--- src/rtl/button_debounce.sv ---
// Pushbutton conditioner: 2-FF synchroniser, stability-count debounce FSM, press/release strobes.
// Optional hold detector (long_press) is built when BUTTON_DEBOUNCE_LONG_PRESS_EN is defined.
module button_debounce #(
  parameter int DEBOUNCE_CYCLES = 800000,
  parameter int LONG_CYCLES     = 40000000,
  parameter bit ACTIVE_LOW      = 1'b1
) (
  input  logic clk,
  input  logic rst,
  input  logic btn_raw,
  output logic btn_level,
  output logic press_pulse,
  output logic release_pulse,
  output logic long_press
);

  localparam int MAX_CYCLES = (DEBOUNCE_CYCLES > LONG_CYCLES) ? DEBOUNCE_CYCLES : LONG_CYCLES;
  localparam int CW = $clog2(MAX_CYCLES);
  localparam logic [CW-1:0] DB_LAST = CW'(DEBOUNCE_CYCLES - 1);
  // Pin level that means "not pressed"; the synchroniser resets to it.
  localparam logic IDLE_LEVEL = ACTIVE_LOW;

  typedef enum logic [1:0] {
    RELEASED,
    PRESS_WAIT,
    PRESSED,
    RELEASE_WAIT
  } state_t;

  state_t        state;
  logic [CW-1:0] cnt;
  logic [1:0]    sync_q;
  logic          p;
  logic          press_accept;
  logic          release_accept;

  // NOTE: sequential state uses non-blocking (<=) so every flop samples pre-edge values.
  always_ff @(posedge clk or negedge rst) begin
    if (!rst) begin
      sync_q <= {2{IDLE_LEVEL}};
    end else begin
      sync_q <= {sync_q[0], btn_raw};
    end
  end

  assign p              = sync_q[1] ^ ACTIVE_LOW;
  assign press_accept   = (state == PRESS_WAIT) && p && (cnt == DB_LAST);
  assign release_accept = (state == RELEASE_WAIT) && !p && (cnt == DB_LAST);

  always_ff @(posedge clk or negedge rst) begin
    if (!rst) begin
      state         <= RELEASED;
      cnt           <= '0;
      btn_level     <= 1'b0;
      press_pulse   <= 1'b0;
      release_pulse <= 1'b0;
    end else begin
      press_pulse   <= 1'b0;
      release_pulse <= 1'b0;
      case (state)
        RELEASED: begin
          if (p) begin
            state <= PRESS_WAIT;
            cnt   <= '0;
          end
        end
        PRESS_WAIT: begin
          if (!p) begin
            state <= RELEASED;
          end else if (press_accept) begin
            state       <= PRESSED;
            btn_level   <= 1'b1;
            press_pulse <= 1'b1;
          end else begin
            cnt <= cnt + 1'b1;
          end
        end
        PRESSED: begin
          if (!p) begin
            state <= RELEASE_WAIT;
            cnt   <= '0;
          end
        end
        RELEASE_WAIT: begin
          // Bounce back to PRESSED is silent: level never dropped.
          if (p) begin
            state <= PRESSED;
          end else if (release_accept) begin
            state         <= RELEASED;
            btn_level     <= 1'b0;
            release_pulse <= 1'b1;
          end else begin
            cnt <= cnt + 1'b1;
          end
        end
        default: state <= RELEASED;
      endcase
    end
  end

`ifdef BUTTON_DEBOUNCE_LONG_PRESS_EN
  localparam logic [CW-1:0] LONG_LAST = CW'(LONG_CYCLES - 1);

  logic [CW-1:0] hold_cnt;
  logic          hold_done;

  // Hold time runs across release bounces; only an accepted press or release restarts it.
  always_ff @(posedge clk or negedge rst) begin
    if (!rst) begin
      hold_cnt   <= '0;
      hold_done  <= 1'b0;
      long_press <= 1'b0;
    end else begin
      long_press <= 1'b0;
      if (press_accept || release_accept) begin
        hold_cnt  <= '0;
        hold_done <= 1'b0;
      end else if ((state == PRESSED || state == RELEASE_WAIT) && !hold_done) begin
        if (hold_cnt == LONG_LAST) begin
          long_press <= 1'b1;
          hold_done  <= 1'b1;
        end else begin
          hold_cnt <= hold_cnt + 1'b1;
        end
      end
    end
  end
`else
  assign long_press = 1'b0;
`endif

endmodule

--- config.mk ---
export PLATFORM = asap7
export DESIGN_NAME = button_debounce
export DESIGN_NICKNAME = d
export VERILOG_FILES = /design/src/rtl/button_debounce.sv
export SDC_FILE = /design/constraint.sdc
export NUM_CORES = 1
export LEC_CHECK = 0
export BUFFER_PORTS_ARGS = -buffer_cell BUFx2_ASAP7_75t_R
export CORE_MARGIN = 2.5
export CORE_UTILIZATION = 65
export CORNER = BC
export CTS_CLUSTER_DIAMETER = 30
export DETAILED_ROUTE_END_ITERATION = 8
export PLACE_DENSITY = 0.95
export SLEW_MARGIN = 5
export SYNTH_ARGS = -nofsm -noshare
export SYNTH_HDL_FRONTEND = slang
export SYNTH_SLANG_ARGS = --single-unit
--- constraint.sdc ---
# times in ps, capacitances in fF
create_clock -name clk -period 370 [get_ports clk]
set_input_delay 37 -clock clk [delete_from_list [all_inputs] [get_ports clk]]
set_output_delay 37 -clock clk [all_outputs]
set_load 2 [all_outputs]
--- asap7_excerpts/config.mk ---
# From asap7/config.mk (excerpt)
# A value set with ?= is a default, which the design's own settings replace.
export DONT_USE_CELLS          = *x1p*_ASAP7* *xp*_ASAP7*
export DONT_USE_CELLS          += SDF* ICG*
export PLACE_DENSITY ?= 0.60
export MIN_ROUTING_LAYER       ?= M2
export MIN_CLK_ROUTING_LAYER   ?= M4
export MAX_ROUTING_LAYER       ?= M7
--- asap7_excerpts/tech.lef ---
# From asap7/lef/asap7_tech_1x_201209.lef (excerpt)
LAYER M2
  TYPE ROUTING ;
  DIRECTION HORIZONTAL ;
  WIDTH 0.018 ;
  PITCH 0.045 0.036 ;
END M2
LAYER M3
  TYPE ROUTING ;
  DIRECTION VERTICAL ;
  PITCH 0.036 ;
  WIDTH 0.018 ;
END M3
LAYER M4
  TYPE ROUTING ;
  DIRECTION HORIZONTAL ;
  PITCH 0.048 ;
  WIDTH 0.024 ;
END M4
LAYER M5
  TYPE ROUTING ;
  DIRECTION VERTICAL ;
  PITCH 0.048 ;
  WIDTH 0.024 ;
END M5
LAYER M6
  TYPE ROUTING ;
  DIRECTION HORIZONTAL ;
  PITCH 0.064 ;
  WIDTH 0.032 ;
END M6
LAYER M7
  TYPE ROUTING ;
  DIRECTION VERTICAL ;
  PITCH 0.064 ;
  WIDTH 0.032 ;
  TYPE ROUTING ;
  DIRECTION VERTICAL ;
END M7
# From asap7/lef/asap7sc7p5t_28_R_1x_220121a.lef (excerpt)
SITE asap7sc7p5t
  CLASS CORE ;
  SIZE 0.054 BY 0.270 ;
END asap7sc7p5t
--- asap7_excerpts/setRC.tcl ---
# From asap7/setRC.tcl (excerpt)
# Resistance in kohm and capacitance in fF, per um of wire. Final timing uses extracted values instead.
set_layer_rc -layer M2 -resistance 4.62311E-02 -capacitance 1.84542E-01
set_layer_rc -layer M3 -resistance 3.63251E-02 -capacitance 1.53955E-01
set_layer_rc -layer M4 -resistance 2.03083E-02 -capacitance 1.89434E-01
set_layer_rc -layer M5 -resistance 1.93005E-02 -capacitance 1.71593E-01
set_layer_rc -layer M6 -resistance 1.18619E-02 -capacitance 1.76146E-01
set_layer_rc -layer M7 -resistance 1.25311E-02 -capacitance 1.47030E-01
set_wire_rc -signal -resistance 3.23151E-02 -capacitance 1.73323E-01
set_wire_rc -clock -resistance 5.13971E-02 -capacitance 1.44549E-01
--- asap7_excerpts/cells.lib ---
/* Parts of the Liberty data used for synthesis and timing (excerpt, values as in the source). It
   holds, for a selection of cell families, the type with the most instances after synthesis of run
   1. Some cells of the worst setup path after synthesis of run 1 are included. Some of that path's
   arcs have their delay table, in full. Units and nominal conditions, the same in each file, are
   given once. Everything else is left out. */
/* asap7/lib/NLDM/asap7sc7p5t_AO_RVT_FF_nldm_211120.lib.gz */
library (asap7sc7p5t_AO_RVT_FF_nldm_211120) {
  delay_model : table_lookup;
  capacitive_load_unit (1,ff);
  leakage_power_unit : "1pW";
  time_unit : "1ps";
  voltage_unit : "1V";
  nom_temperature : 0;
  nom_voltage : 0.77;
  operating_conditions (PVT_0P77V_0C) {
    process : 1;
    temperature : 0;
    voltage : 0.77;
  }
  cell (AO21x1_ASAP7_75t_R) {
    area : 0.08748;
    leakage_power () {
      value : 82.0151;
    }
    pin (Y) {
      direction : output;
      function : "(A1 * A2) + (B)";
    }
    pin (A1) {
      direction : input;
      capacitance : 0.620008;
    }
    pin (A2) {
      direction : input;
      capacitance : 0.634173;
    }
    pin (B) {
      direction : input;
      capacitance : 0.634463;
    }
  }
}
/* asap7/lib/NLDM/asap7sc7p5t_INVBUF_RVT_FF_nldm_220122.lib.gz */
library (asap7sc7p5t_INVBUF_RVT_FF_nldm_211120) {
  cell (INVx1_ASAP7_75t_R) {
    area : 0.04374;
    leakage_power () {
      value : 32.6162;
    }
    pin (Y) {
      direction : output;
      function : "!A";
    }
    pin (A) {
      direction : input;
      capacitance : 0.683716;
    }
  }
}
/* asap7/lib/NLDM/asap7sc7p5t_SIMPLE_RVT_FF_nldm_211120.lib.gz */
library (asap7sc7p5t_SIMPLE_RVT_FF_nldm_250407) {
  lu_table_template (delay_template_7x7) {
    variable_1 : input_net_transition;
    variable_2 : total_output_net_capacitance;
  }
  cell (NAND3x1_ASAP7_75t_R) {
    area : 0.16038;
    pin (Y) {
      direction : output;
      function : "(!A) + (!B) + (!C)";
      timing () {
        related_pin : "C";
        timing_sense : negative_unate;
        timing_type : combinational;
        cell_rise (delay_template_7x7) {
          index_1 ("5, 10, 20, 40, 80, 160, 320");
          index_2 ("0.72, 1.44, 2.88, 5.76, 11.52, 23.04, 46.08");
          values ( \
            "10.8829, 12.9302, 16.903, 24.6576, 39.9629, 70.4308, 131.238", \
            "12.5021, 14.5585, 18.5541, 26.3416, 41.675, 72.1383, 132.94", \
            "15.8824, 17.9823, 21.9882, 29.7872, 45.1398, 75.6338, 136.461", \
            "21.3146, 23.981, 28.7165, 36.8085, 52.1741, 82.6925, 143.536", \
            "29.3303, 32.8168, 38.9206, 49.321, 66.3438, 96.8911, 157.764", \
            "41.6878, 46.1812, 53.8823, 67.5979, 89.7058, 125.17, 186.273", \
            "61.5529, 67.1252, 77.2317, 94.8229, 123.673, 170.141, 242.451" \
          );
        }
      }
    }
    pin (A) {
      direction : input;
      capacitance : 1.42068;
    }
    pin (B) {
      direction : input;
      capacitance : 1.38196;
    }
    pin (C) {
      direction : input;
      capacitance : 1.33341;
    }
  }
  cell (NOR2x1_ASAP7_75t_R) {
    area : 0.08748;
    cell_leakage_power : 45.8729;
    leakage_power () {
      value : 45.8729;
    }
    pin (Y) {
      direction : output;
      function : "(!A * !B)";
    }
    pin (A) {
      direction : input;
      capacitance : 1.08944;
    }
    pin (B) {
      direction : input;
      capacitance : 1.10419;
    }
  }
  cell (OR2x6_ASAP7_75t_R) {
    area : 0.17496;
    pin (Y) {
      direction : output;
      function : "(A) + (B)";
      timing () {
        related_pin : "B";
        timing_sense : positive_unate;
        timing_type : combinational;
        cell_fall (delay_template_7x7) {
          index_1 ("5, 10, 20, 40, 80, 160, 320");
          index_2 ("2.88, 5.76, 11.52, 23.04, 46.08, 92.16, 184.32");
          values ( \
            "18.3755, 20.3946, 23.6763, 29.1725, 38.9046, 57.3727, 93.8161", \
            "19.5842, 21.6025, 24.8864, 30.3842, 40.1195, 58.591, 95.0375", \
            "21.9088, 23.9224, 27.1993, 32.7001, 42.4409, 60.9143, 97.3651", \
            "25.7401, 27.8116, 31.1491, 36.7153, 46.5087, 64.9737, 101.429", \
            "31.3391, 33.5084, 36.9886, 42.6791, 52.6359, 71.1958, 107.623", \
            "39.3928, 41.703, 45.4085, 51.3458, 61.4558, 80.0468, 116.536", \
            "50.9314, 53.4639, 57.5182, 63.8777, 74.4057, 93.2621, 129.676" \
          );
        }
      }
    }
    pin (A) {
      direction : input;
      capacitance : 1.11296;
    }
    pin (B) {
      direction : input;
      capacitance : 1.10821;
    }
  }
  cell (OR3x1_ASAP7_75t_R) {
    area : 0.08748;
    cell_leakage_power : 72.8067;
    leakage_power () {
      value : 72.8067;
    }
    pin (Y) {
      direction : output;
      function : "(A) + (B) + (C)";
    }
    pin (A) {
      direction : input;
      capacitance : 0.653695;
    }
    pin (B) {
      direction : input;
      capacitance : 0.613187;
    }
    pin (C) {
      direction : input;
      capacitance : 0.646268;
    }
  }
}
/* asap7/lib/NLDM/asap7sc7p5t_SEQ_RVT_FF_nldm_220123.lib */
library (asap7sc7p5t_SEQ_RVT_FF_nldm_220123) {
  cell (DFFASRHQNx1_ASAP7_75t_R) {
    area : 0.37908;
    leakage_power () {
      value : 190.671;
    }
    pin (QN) {
      direction : output;
      function : "IQN";
    }
    pin (CLK) {
      direction : input;
      capacitance : 0.503152;
    }
    pin (D) {
      direction : input;
      capacitance : 0.623429;
    }
    pin (RESETN) {
      direction : input;
      capacitance : 0.802909;
    }
    pin (SETN) {
      direction : input;
      capacitance : 1.16446;
    }
    ff (IQN,IQNN) {
      clear : "!SETN";
      clocked_on : "CLK";
      next_state : "!D";
      preset : "!RESETN";
    }
  }
}
* Word level (Yosys, flattened, before mapping) *
Cells that the tools add are included.

cells by class
  add/sub/neg operators = 1
  $mul = 0
  divide/modulo/power cells = 0
  $lt $le $gt $ge = 0
  equal/unequal tests = 14
  shifts and indexed selects = 0
  mux-type cells = 25
  bitwise logic cells = 1
  reduce and logical (&&, ||, !) cells = 9

operators with widths
  kind                     count
  $mux W26                 6
  $pmux W26 S4             1
  $add A26 B1 Y26 const B  1
  $eq A26 B20 Y1 const B   1
  $ne A2 B2 Y1 const B     8
  $mux W2                  6
  $mux W1                  10
  $pmux W2 S4              1
  $ne A3 B3 Y1 const B     2
  $reduce_and A6 Y1        1
  $reduce_and A5 Y1        1
  $eq A2 B2 Y1 const B     2
  $logic_and A1 B1 Y1      4
  $reduce_and A4 Y1        1
  $eq A2 B1 Y1 const B     1
  $logic_not A2 Y1         1
  $pmux W1 S2              1
  $reduce_bool A2 Y1       1
  $not A1 Y1               1

word-level totals
  bits in registers = 33
  bits in latches = 0
  memory bits (writable) = 0
  memory bits (read-only) = 0
  bits of input ports = 3
  output and inout port bits = 4
  logic and storage cells = 56
  memories = 0

* Longest topological paths before layout *
Gate-level depths: netlist of run 1.

  depth after elaboration = 6
  gate-level depth with buffers = 8
  gate-level depth less buffers = 5

* Worst setup path before layout of run 1 *
Ideal clock, no wire load.

  path type = register -> register
  from = register cnt[0]
  to = register cnt[24]
  data arrival time = 214.3 ps
  required time = 354.6 ps
  slack = 140.3 ps
  cell stages (with the launch flop) = 8
  period minus slack after synthesis = 229.7 ps
  cells stage by stage = DFFASRHQNx1 -> BUFx6f -> OR5x1 -> BUFx6f -> OR4x2 -> OR2x6 -> OR4x1 -> NAND3x1

between the ends
  cells in the longest elaborated chain, start to end = 4

ends and longest elaborated chain
  what                                                      line  RTL
  start, declared                                           31    logic [CW-1:0] cnt;
  start signal, assigned                                    75    cnt <= cnt + 1'b1;
  start signal, assigned                                    93    cnt <= cnt + 1'b1;
  $add A26 B1 Y26 / $eq A26 B20 Y1 (equally long branches)  -
  $mux W26 (tied with other cells)                          88    end else if (release_accept) begin
  $mux W26 (tied with other cells)                          86    if (p) begin
  $pmux W26 S4 / $reduce_and A6 Y1 (equally long branches)  -

Several ways; a longest one is shown, not always the timed one. The select of a mux whose other input is x is not followed.
A chain may end at the register's enable or synchronous reset.

* Worst setup path after layout of run 1 *
  from = register cnt[0]
  to = register cnt[23]

Same word-level chain as after synthesis.

* Cells and area after synthesis of run 1, for the excerpt's cell types *
instances and area
  cell type                      count  total area (µm²)
  DFFASRHQNx1                    33     12.510
  INVx1                          23     1.006
  AO21x1                         16     1.400
  NOR2x1                         16     1.400
  OR3x1                          14     1.225
  OR2x6                          1      0.175
  NAND3x1                        1      0.160
  types not in the excerpt (28)  111    12.058
  total                          215    29.933

* Cell delays on the worst setup path before layout of run 1 *
Ideal clock, no wire load.

launch
  path type = register -> register
  clock arrival at the launching flip-flop = 0.0 ps

arcs
  cell type    arc      transitions  input transition (ps)  output load (fF)  arc delay (ps)
  DFFASRHQNx1  CLK->QN  rise->fall   0.0                    1.33              38.3
  BUFx6f       A->Y     fall->fall   18.3                   5.34              17.3
  OR5x1        E->Y     fall->fall   8.2                    1.90              36.9
  BUFx6f       A->Y     fall->fall   17.9                   8.05              18.5
  OR4x2        B->Y     fall->fall   10.5                   5.82              39.5
  OR2x6        B->Y     fall->fall   23.5                   2.56              22.3
  OR4x1        D->Y     fall->fall   7.9                    1.28              28.2
  NAND3x1      C->Y     fall->rise   12.9                   0.62              13.2

end of the path
  data arrival time = 214.3 ps
  required time = 354.6 ps
  slack = 140.3 ps

==> qor.txt, run 1 <==
N_diodes = 0
Switching share of power = 35.6%
Clock Pin Slew Worst Setup and Hold Paths = 23 ps
Outcome = finished clean
Mapped Cells = 215
Worst Path Class, Setup = register to register
Async set or reset register ratio after synthesis = 100%
Max layer used = M5
Final setup vio count = 0
Number of buffers created by CTS = 5
Overflow after GRT = 0
Die Width = 11.8 µm
Clock Skew = 3.51 ps
IO buf count = 5
Pre-CTS setup slack = 110 ps
DR pass1 iterations = 4
Fin crit period = 267 ps
Pin count of the biggest net entering global routing = 41
Die Y = 11.8 µm
Synth top area cells = DFFASRHQNx1 (42%), AOI22x1 (5.4%), AO21x1 (4.7%)
Vias in the first global route = 1761
Max-Cap Viols = 0
Max rail drop VDD = 1.46 mV
Yosys cell types = 35
Internal power = 128 µW
Avg Vias per Cell = 6.91
Syn_area_per_cell = 0.139 µm²
M4 routed WL = 48 µm
Post-synth top area cell = DFFASRHQNx1
Final count of pins violating max slew = 0
WL M2 = 174 µm
Root buffer cell = BUFx2
# DRC = 0
Pwr Density = 6100 mW/mm²
Placed insts = 286
Row count = 24
RSZ-0062 raised after global routing = no
Total power = 199 µW
First-pass GRT wire length = 811 µm
Clk pwr share = 40.6%
Drt wl/cell = 1.62 µm
CORE AREA = 43.4 µm²
Routed vias = 2037
P_leak = 0.0146 µW
Yosys warning count = 1
Sw power = 70.9 µW
Synth-to-layout area growth = 8.96%
Share of cells above drive strength 1 = 19.0%
Yosys top cell area share = 41.8%
Clock Path Buffers = 2
Io pins = 7
Comb pwr share = 14.3%
Area after DPL = 31.9 µm²
Net count, final = 249
H-tree depth = 2
Die area = 139 µm²
R2R Setup Slk = 103 ps
Cell with the most instances after synthesis = DFFASRHQNx1
Clk Latency, worst-skew pair = 39 ps
Tcrit/Tclk final = 72.2%
Total negative slack = 0 ps
Yosys reg bits = 33
Initial Utilization = 69.0%
Final wirelength = 477 µm
CTS tree = built
Leading post-synthesis cells by instance count = DFFASRHQNx1 (33), INVx1 (23), AO21x1 (16), NOR2x1 (16), OR3x1 (14)
Fmax achieved = 3740 MHz
RD Place Congestion = 0.502
Netlist Area Pre-Place = 29.9 µm²
Fin cells = 295
Initial DRC count = 125
Worst setup margin = 103 ps
Worst slew pin tran = 114 ps
Design area = 32.6 µm²
Post-CTS setup buffer count = 0
M3 wire length = 242 µm
Antenna Nets Post-Route = 0
Detail Placement HPWL = 350 µm
Clk sinks = 33
Hold Vio Cnt, Final = 0
Slew headroom = 64.2%
Gr usage total = 4.38%
Sequential power share = 45.1%
Worst EP arrival = 292 ps
Post-synthesis sequential area ratio = 41.8%
Critical Path RT = 395 ps
Hold crit path type = input port to register
Main synth FF type = DFFASRHQNx1
Crit. End Element = register
CP startpoint kind = register
CP max FO = 40
[final timing paths]
check / startpoint / to / cells past startpoint
min in group asynchronous: rst / cnt[9] / 1
max in group asynchronous: rst / sync_q[0] / 1
setup / recovery: cnt[0] / cnt[23] / 5
hold / removal: btn_raw / sync_q[0] / 2
hold reg to reg: sync_q[0] / sync_q[1] / 1
setup reg to reg: cnt[0] / cnt[23] / 5
[repair_timing]
action	4_1_cts	5_1_grt
hold buffers	1	0
gates resized for setup	0	0
endpoints found under the setup margin	0	0
hold endpoints to repair	1	0
[final cells by class]
class                   instances  area (µm²)
multi-input cells             142        15.0
inverters                      24        1.06
flip-flops and latches         33        12.5
clock inverters                 1      0.0729
well taps                      48        1.40
repair buffers                  6       0.437
fillers                       214        10.8
tie cells                      34        1.49
clock buffers                   7       0.612
[power groups by stage]
stage          registers, µW  clock network [µW]  logic, µW
2_1_floorplan           91.1                   0       27.0
3_3_place_gp            92.3                   0       27.7
3_5_place_dp            92.4                   0       28.0
4_1_cts                 89.8                81.2       28.3
5_1_grt                 90.3                85.3       30.2
6_report                89.8                80.8       28.5
[critical path, stage by stage, from the launching register on]
cell         delay [ps]
DFFASRHQNx1          61
OR5x1                49
NOR3x1               24
AO31x2               52
OR4x1                42
AOI22x1              11
[state kept, by name (all words and copies together) (netlist names)]
| signal | count |
|---|---|
| state | 2 |
| press_pulse | 1 |
| release_pulse | 1 |
| btn_level | 1 |
| sync_q | 2 |
| cnt | 26 |
[layout by cell type (no fill, tap or decap)]
cell,n
AND2x2,2
AND3x1,4
AND4x1,7
AND5x1,3
AO21x1,16
AO221x1,2
AO31x2,2
AOI21x1,11
AOI22x1,11
BUFx2,12
BUFx8,1
DFFASRHQNx1,33
INVx1,23
INVx2,1
INVx3,1
NAND2x1,4
NAND3x1,1
NOR2x1,16
NOR3x1,2
OA21x2,6
OAI21x1,4
OAI22x1,1
OR2x2,13
OR2x4,1
OR2x6,1
OR3x1,14
OR3x2,4
OR3x4,1
OR4x1,11
OR4x2,1
OR5x1,3
TIEHIx1,33
TIELOx1,1
XOR2x2,1
[layer usage]
metal	vias to the layer above	global-route usage, %
M7	-	0
M1	785	-
M3	133	8.53
M2	1107	9.96
M6	0	0
M4	12	1.24
M5	0	1.60
[cells by family after synthesis]
| group | after synthesis | share of synthesized area (%) |
|---|---|---|
| AOI/OAI and AO/OA | 53 | 20.9 |
| xor gates and xnor gates | 1 | 0.536 |
| buffers and inverters | 38 | 7.70 |
| DFF | 33 | 41.8 |
| other | 2 | 0.292 |
| and+or+nand+nor | 88 | 28.7 |
[stage by stage]
step / hold slack, ps / utilization, %
final: 6.92 / 75.2
after detailed placement: 31.8 / 73.4
after CTS: 5.87 / 75.2
after floorplan: 11.2 / -
after global placement: 30.9 / 73.4
after global routing: 5.29 / 75.2
Power figures use the tool's default switching activity.
==> inputs of run 2 (changes only) <==
--- a/config.mk
+++ b/config.mk
@@ -7,11 +7,11 @@
 export LEC_CHECK = 0
 export BUFFER_PORTS_ARGS = -buffer_cell BUFx2_ASAP7_75t_R
 export CORE_MARGIN = 2.5
-export CORE_UTILIZATION = 65
+export CORE_UTILIZATION = 56
 export CORNER = BC
 export CTS_CLUSTER_DIAMETER = 30
 export DETAILED_ROUTE_END_ITERATION = 8
-export PLACE_DENSITY = 0.95
+export PLACE_DENSITY = 0.89
 export SLEW_MARGIN = 5
 export SYNTH_ARGS = -nofsm -noshare
 export SYNTH_HDL_FRONTEND = slang
==> constraint.sdc (replaced) <==
# times in ps, capacitances in fF
create_clock -name clk -period 230 [get_ports clk]
set_input_delay 23 -clock clk [delete_from_list [all_inputs] [get_ports clk]]
set_output_delay 23 -clock clk [all_outputs]
set_load 2 [all_outputs]
==> qor.txt, run 2 (same netlist as run 1, synthesis figures left out) <==
Outcome = finished clean (unchanged)
Worst slew pin tran = 111 ps (was 114 ps)
Final setup vio count = 0 (unchanged)
Critical path's slowest cell = DFFASRHQNx1 (unchanged)
Drt wl/cell = 1.68 µm (was 1.62 µm)
Synth-to-layout area growth = 16.3% (was 8.96%)
Clock Pin Slew Worst Setup and Hold Paths = 24 ps (was 23 ps)
Net count, final = 270 (was 249)
Hold Path Origin = btn_raw (unchanged)
Final count of pins violating max slew = 0 (unchanged)
Routed vias = 2176 (was 2037)
Die Width = 12.3 µm (was 11.8 µm)
Clock Skew = 3.62 ps (was 3.51 ps)
Pin count of the biggest net entering global routing = 34 (was 41)
Die area = 152 µm² (was 139 µm²)
H-tree depth = 2 (unchanged)
Vias in the first global route = 1901 (was 1761)
CP startpoint kind = register (unchanged)
Fill cells = 251 (was 214)
Total negative slack = 0 ps (unchanged)
Clk sinks = 33 (unchanged)
CORE AREA = 50.8 µm² (was 43.4 µm²)
Crit Reg-Reg Startpoint = cnt[3] (was cnt[0])
Worst Path Class, Setup = register to register (unchanged)
P_leak = 0.0175 µW (was 0.0146 µW)
RSZ-0062 raised after global routing = no (unchanged)
CP max FO = 7 (was 40)
Io pins = 7 (unchanged)
Worst EP arrival = 244 ps (was 292 ps)
Max reg flops = 26 (unchanged)
Clk Latency, worst-skew pair = 39 ps (about the same)
Slew headroom = 65.3% (was 64.2%)
Final wirelength = 539 µm (was 477 µm)
Initial Utilization = 58.9% (was 69.0%)
Initial DRC count = 88 (was 125)
Antenna Nets Post-Route = 0 (unchanged)
# DRC = 0 (unchanged)
Post-CTS setup buffer count = 0 (unchanged)
Fmax achieved = 4580 MHz (was 3740 MHz)
RD Place Congestion = 0.527 (was 0.502)
Final Core Density = 68.5% (was 75.2%)
Root buffer cell = BUFx2 (unchanged)
Detail Placement HPWL = 396 µm (was 350 µm)
Critical Path Max Stage Delay = 50 ps (was 61 ps)
Number of buffers created by CTS = 5 (unchanged)
Max-Cap Viols = 0 (unchanged)
Overflow after GRT = 0 (unchanged)
Die Y = 12.3 µm (was 11.8 µm)
Hold crit path type = input port to register (unchanged)
Top Registers = cnt: 26 flops, state: 2 flops, sync_q: 2 flops (unchanged)
Crit. End Element = register (unchanged)
Max rail drop VDD = 3.09 mV (was 1.46 mV)
DR pass1 iterations = 4 (unchanged)
Tcrit/Tclk final = 95.0% (was 72.2%)
Critical Path RT = 256 ps (was 395 ps)
Clock Path Buffers = 2 (unchanged)
Crit-path cells = OR5x1 -> OR2x4 -> OR3x1 -> OR4x1 -> AOI22x1 (was OR5x1 -> NOR3x1 -> AO31x2 -> OR4x1 -> AOI22x1)
Biggest register = cnt (unchanged)
Commonest non-fill, non-tap cells in the layout = DFFASRHQNx1 (33), TIEHIx1 (33), INVx1 (23), BUFx3 (18) (was DFFASRHQNx1 (33), TIEHIx1 (33), INVx1 (23), NOR2x1 (16), AO21x1 (16))
Row count = 26 (was 24)
IO buf count = 5 (unchanged)
Share of cells above drive strength 1 = 25.4% (was 19.0%)
CTS tree = built (unchanged)
Hold Vio Cnt, Final = 0 (unchanged)
First-pass GRT wire length = 882 µm (was 811 µm)
Pwr Density = 10600 mW/mm² (was 6100 mW/mm²)
N_diodes = 0 (unchanged)
CP startpoint = cnt[3] (was cnt[0])
Fin crit period = 218 ps (was 267 ps)
Register Area = 12.5 µm² (unchanged)
Avg Vias per Cell = 6.80 (was 6.91)
Gr usage total = 4.42% (was 4.38%)
Multi-input gate area in the final layout = 15.0 µm² (unchanged)
## run 2: metal layers
layer	routed length, µm	vias up	part of all wire (%)	global-route usage [%]
M6	0	0	0	0
M7	0	-	0	0
M5	7	0	1.3	1.05
M1	-	827	-	-
M4	50	10	9.3	1.59
M3	276	114	51	8.67
M2	205	1225	38	10.1
## run 2: critical path: cells and delay by family, from the launching register on
| family | cells | cell delay, ps |
|---|---|---|
| AND/OR/NAND/NOR | 4 | 143 |
| AO/OA/AOI/OAI | 1 | 11 |
| flip-flops | 1 | 50 |
## run 2: per-stage QoR
step	cells	area [µm²]	power (µW)	setup WS [ps]	hold WS, ps
2_1_floorplan	247	31.3	190	0.319	-2.79
3_5_place_dp	309	33.7	205	15.8	24.2
6_report	320	34.8	370	11.6	5.62
3_3_place_gp	309	33.7	204	18.8	24.2
4_1_cts	319	34.7	369	13.2	1.04
5_1_grt	320	34.8	381	6.96	2.62
## run 2: path summary, 6_finish.rpt
kind,endpoint,slack (ps),cells past startpoint
worst max-delay path,cnt[18],12,5
worst min-delay path,sync_q[0],6,3
worst max register to register,cnt[18],12,5
worst min register to register,sync_q[1],30,1
max in group asynchronous,sync_q[0],173,2
min in group asynchronous,btn_level,11,2
## run 2: power breakdown
group          total, µW  leakage [µW]  internal, µW  switching, µW
Clock                168      0.000718          93.1           74.6
Combinational       64.4        0.0135          24.4           40.0
Sequential           138       0.00336           134           3.91
## run 2: cell type report
cell class	count	share of cell area, %
tap	52	4.36
sequential	33	35.9
multi-input combinational	142	43.2
clock buffer	8	2.60
timing repair buffer	27	6.62
tie	34	4.27
inverter	24	3.06
## run 2: repair_timing
action,CTS,global route
hold endpoints to repair,1,1
resized for setup,0,0
hold buffers,2,1
==> inputs of run 3 (changes only) <==
--- a/config.mk
+++ b/config.mk
@@ -12,6 +12,7 @@
 export CTS_CLUSTER_DIAMETER = 30
 export DETAILED_ROUTE_END_ITERATION = 8
 export PLACE_DENSITY = 0.89
+export SETUP_SLACK_MARGIN = 15.0
 export SLEW_MARGIN = 5
 export SYNTH_ARGS = -nofsm -noshare
 export SYNTH_HDL_FRONTEND = slang
==> qor.txt, run 3 (same netlist as run 1, synthesis figures left out) <==
Gr usage total = 4.32% (was 4.42%)
Pin count of the biggest net entering global routing = 34 (unchanged)
Share of cells above drive strength 1 = 24.5% (was 25.4%)
CTS tree = built (unchanged)
Die area = 152 µm² (unchanged)
Final wirelength = 533 µm (was 539 µm)
Die Y = 12.3 µm (unchanged)
Fin cells = 317 (was 320)
Fmax achieved = 4750 MHz (was 4580 MHz)
Switching share of power = 35.0% (was 32.1%)
IO buf count = 5 (unchanged)
Top Registers = cnt: 26 flops, state: 2 flops, sync_q: 2 flops (unchanged)
Grt M2 use = 9.51% (was 10.1%)
Overflow after GRT = 0 (unchanged)
Crit. End Element = register (unchanged)
Antenna Nets Post-Route = 0 (unchanged)
Sequential power share = 42.2% (was 37.2%)
Hold crit path type = input port to asynchronous set/reset pin (was input port to register)
Total negative slack = 0 ps (unchanged)
Fin crit period = 211 ps (was 218 ps)
Avg Vias per Cell = 6.77 (was 6.80)
Vias in the first global route = 1881 (was 1901)
Synth-to-layout area growth = 14.6% (was 16.3%)
Final count of pins violating max slew = 0 (unchanged)
Max reg flops = 26 (unchanged)
Tcrit/Tclk final = 91.5% (was 95.0%)
GR Layer Usage M4 = 1.46% (was 1.59%)
Sw power = 114 µW (was 119 µW)
CP max FO = 7 (unchanged)
RSZ-0062 raised after global routing = no (unchanged)
Final Core Density = 67.5% (was 68.5%)
Pwr Density = 9520 mW/mm² (was 10600 mW/mm²)
Commonest non-fill, non-tap cells in the layout = DFFASRHQNx1 (33), TIEHIx1 (33), INVx1 (23), BUFx3 (18) (unchanged)
N_diodes = 0 (unchanged)
Root buffer cell = BUFx2 (unchanged)
Max rail drop VDD = 2.07 mV (was 3.09 mV)
GR M3 Demand/Resource = 8.73% (was 8.67%)
Row count = 26 (unchanged)
Initial DRC count = 110 (was 88)
CORE AREA = 50.8 µm² (unchanged)
Internal power = 212 µW (was 251 µW)
Clk Latency, worst-skew pair = 38 ps (was 39 ps)
Initial Utilization = 58.9% (unchanged)
Hold Vio Cnt, Final = 0 (unchanged)
RD Place Congestion = 0.514 (was 0.527)
Worst Path Class, Setup = register to register (unchanged)
Clk sinks = 33 (unchanged)
Clock Path Buffers = 2 (unchanged)
Fill cells = 273 (was 251)
Clock Skew = 3.31 ps (was 3.62 ps)
Io pins = 7 (unchanged)
Final setup vio count = 0 (unchanged)
Design area = 34.3 µm² (was 34.8 µm²)
Clock Pin Slew Worst Setup and Hold Paths = 22 ps (was 24 ps)
First-pass GRT wire length = 857 µm (was 882 µm)
Detail Placement HPWL = 377 µm (was 396 µm)
Number of buffers created by CTS = 5 (unchanged)
Outcome = finished clean (unchanged)
H-tree depth = 2 (unchanged)
Clk pwr share = 38.0% (was 45.4%)
P_leak = 0.0169 µW (was 0.0175 µW)
Critical Path RT = 254 ps (was 256 ps)
Net count, final = 268 (was 270)
Max-Cap Viols = 0 (unchanged)
Biggest register = cnt (unchanged)
# DRC = 0 (unchanged)
DR pass1 iterations = 3 (was 4)
Pre-CTS setup slack = 21.0 ps (was 15.8 ps)
Die Width = 12.3 µm (unchanged)
Routed vias = 2146 (was 2176)
Worst EP arrival = 235 ps (was 244 ps)
CP startpoint kind = register (unchanged)
Drt wl/cell = 1.68 µm (about the same)
Area after DPL = 33.2 µm² (was 33.7 µm²)
Comb pwr share = 19.8% (was 17.4%)
Worst setup margin = 19.5 ps (was 11.6 ps)
Busiest grt layer = M2 (unchanged)
Worst slew pin tran = 113 ps (was 111 ps)
Cts repair resizes = 0 (unchanged)
Placed insts = 304 (was 309)
Slew headroom = 64.8% (was 65.3%)
==> run 3: cell count changes in the layout (fill, tap and decap cells not counted), sizes merged <==
cell	delta
BUF	-3
==> run 3: repair_timing <==
action / in CTS / in global routing
endpoints found under the setup margin: 0 / 4
hold endpoints to repair: 1 / 0
setup buffers: 0 / 4
hold buffers: 2 / 0
==> run 3: worst max-delay path, stage by stage (launching register included) <==
cell	delay (ps)
DFFASRHQNx1	63
OR4x1	36
OR4x2	36
OR2x6	22
OR4x1	29
NAND3x1	10
==> run 3: area by class of cell <==
| type | count | area, µm² | area share [%] |
|---|---|---|---|
| multi-input cells | 142 | 15.0 | 43.8 |
| flip-flops and latches | 33 | 12.5 | 36.5 |
| repair buffers | 25 | 2.08 | 6.08 |
| well taps | 52 | 1.52 | 4.42 |
| tie cells | 34 | 1.49 | 4.33 |
| inverters | 24 | 1.06 | 3.10 |
| clock buffers | 7 | 0.612 | 1.78 |
==> run 3: path summary, 6_finish.rpt <==
check	depth (start not counted)	end	startpoint	slack [ps]
worst max-delay path	5	cnt[24]	cnt[9]	19
worst min-delay path	1	release_pulse	rst	2
worst max register to register	5	cnt[24]	cnt[9]	19
worst min register to register	1	sync_q[1]	sync_q[0]	29
max in group asynchronous	1	sync_q[0]	rst	182
min in group clk	3	sync_q[0]	btn_raw	9
==> run 3: metrics by stage <==
stage / power (µW) / hold slack, ps
after floorplan: 190 / -2.79
final: 326 / 1.87
after CTS: 325 / 2.71
after global placement: 203 / 24.1
after detailed placement: 204 / 24.2
after global routing: 336 / 3.62
==> run 3: power by group through the flow <==
stage	Combinational [µW]	Clock, µW	Sequential [µW]
after global placement	61.5	0	142
after detailed placement	62.3	0	142
after CTS	63.2	124	138
final	64.6	124	138
after floorplan	43.9	0	147
after global routing	67.6	130	138
==> run 3: per-layer routing <==
layer	routed length (µm)	vias up
M7	0	-
M3	287	124
M5	10	0
M2	182	1184
M4	53	16
M1	-	822
M6	0	0
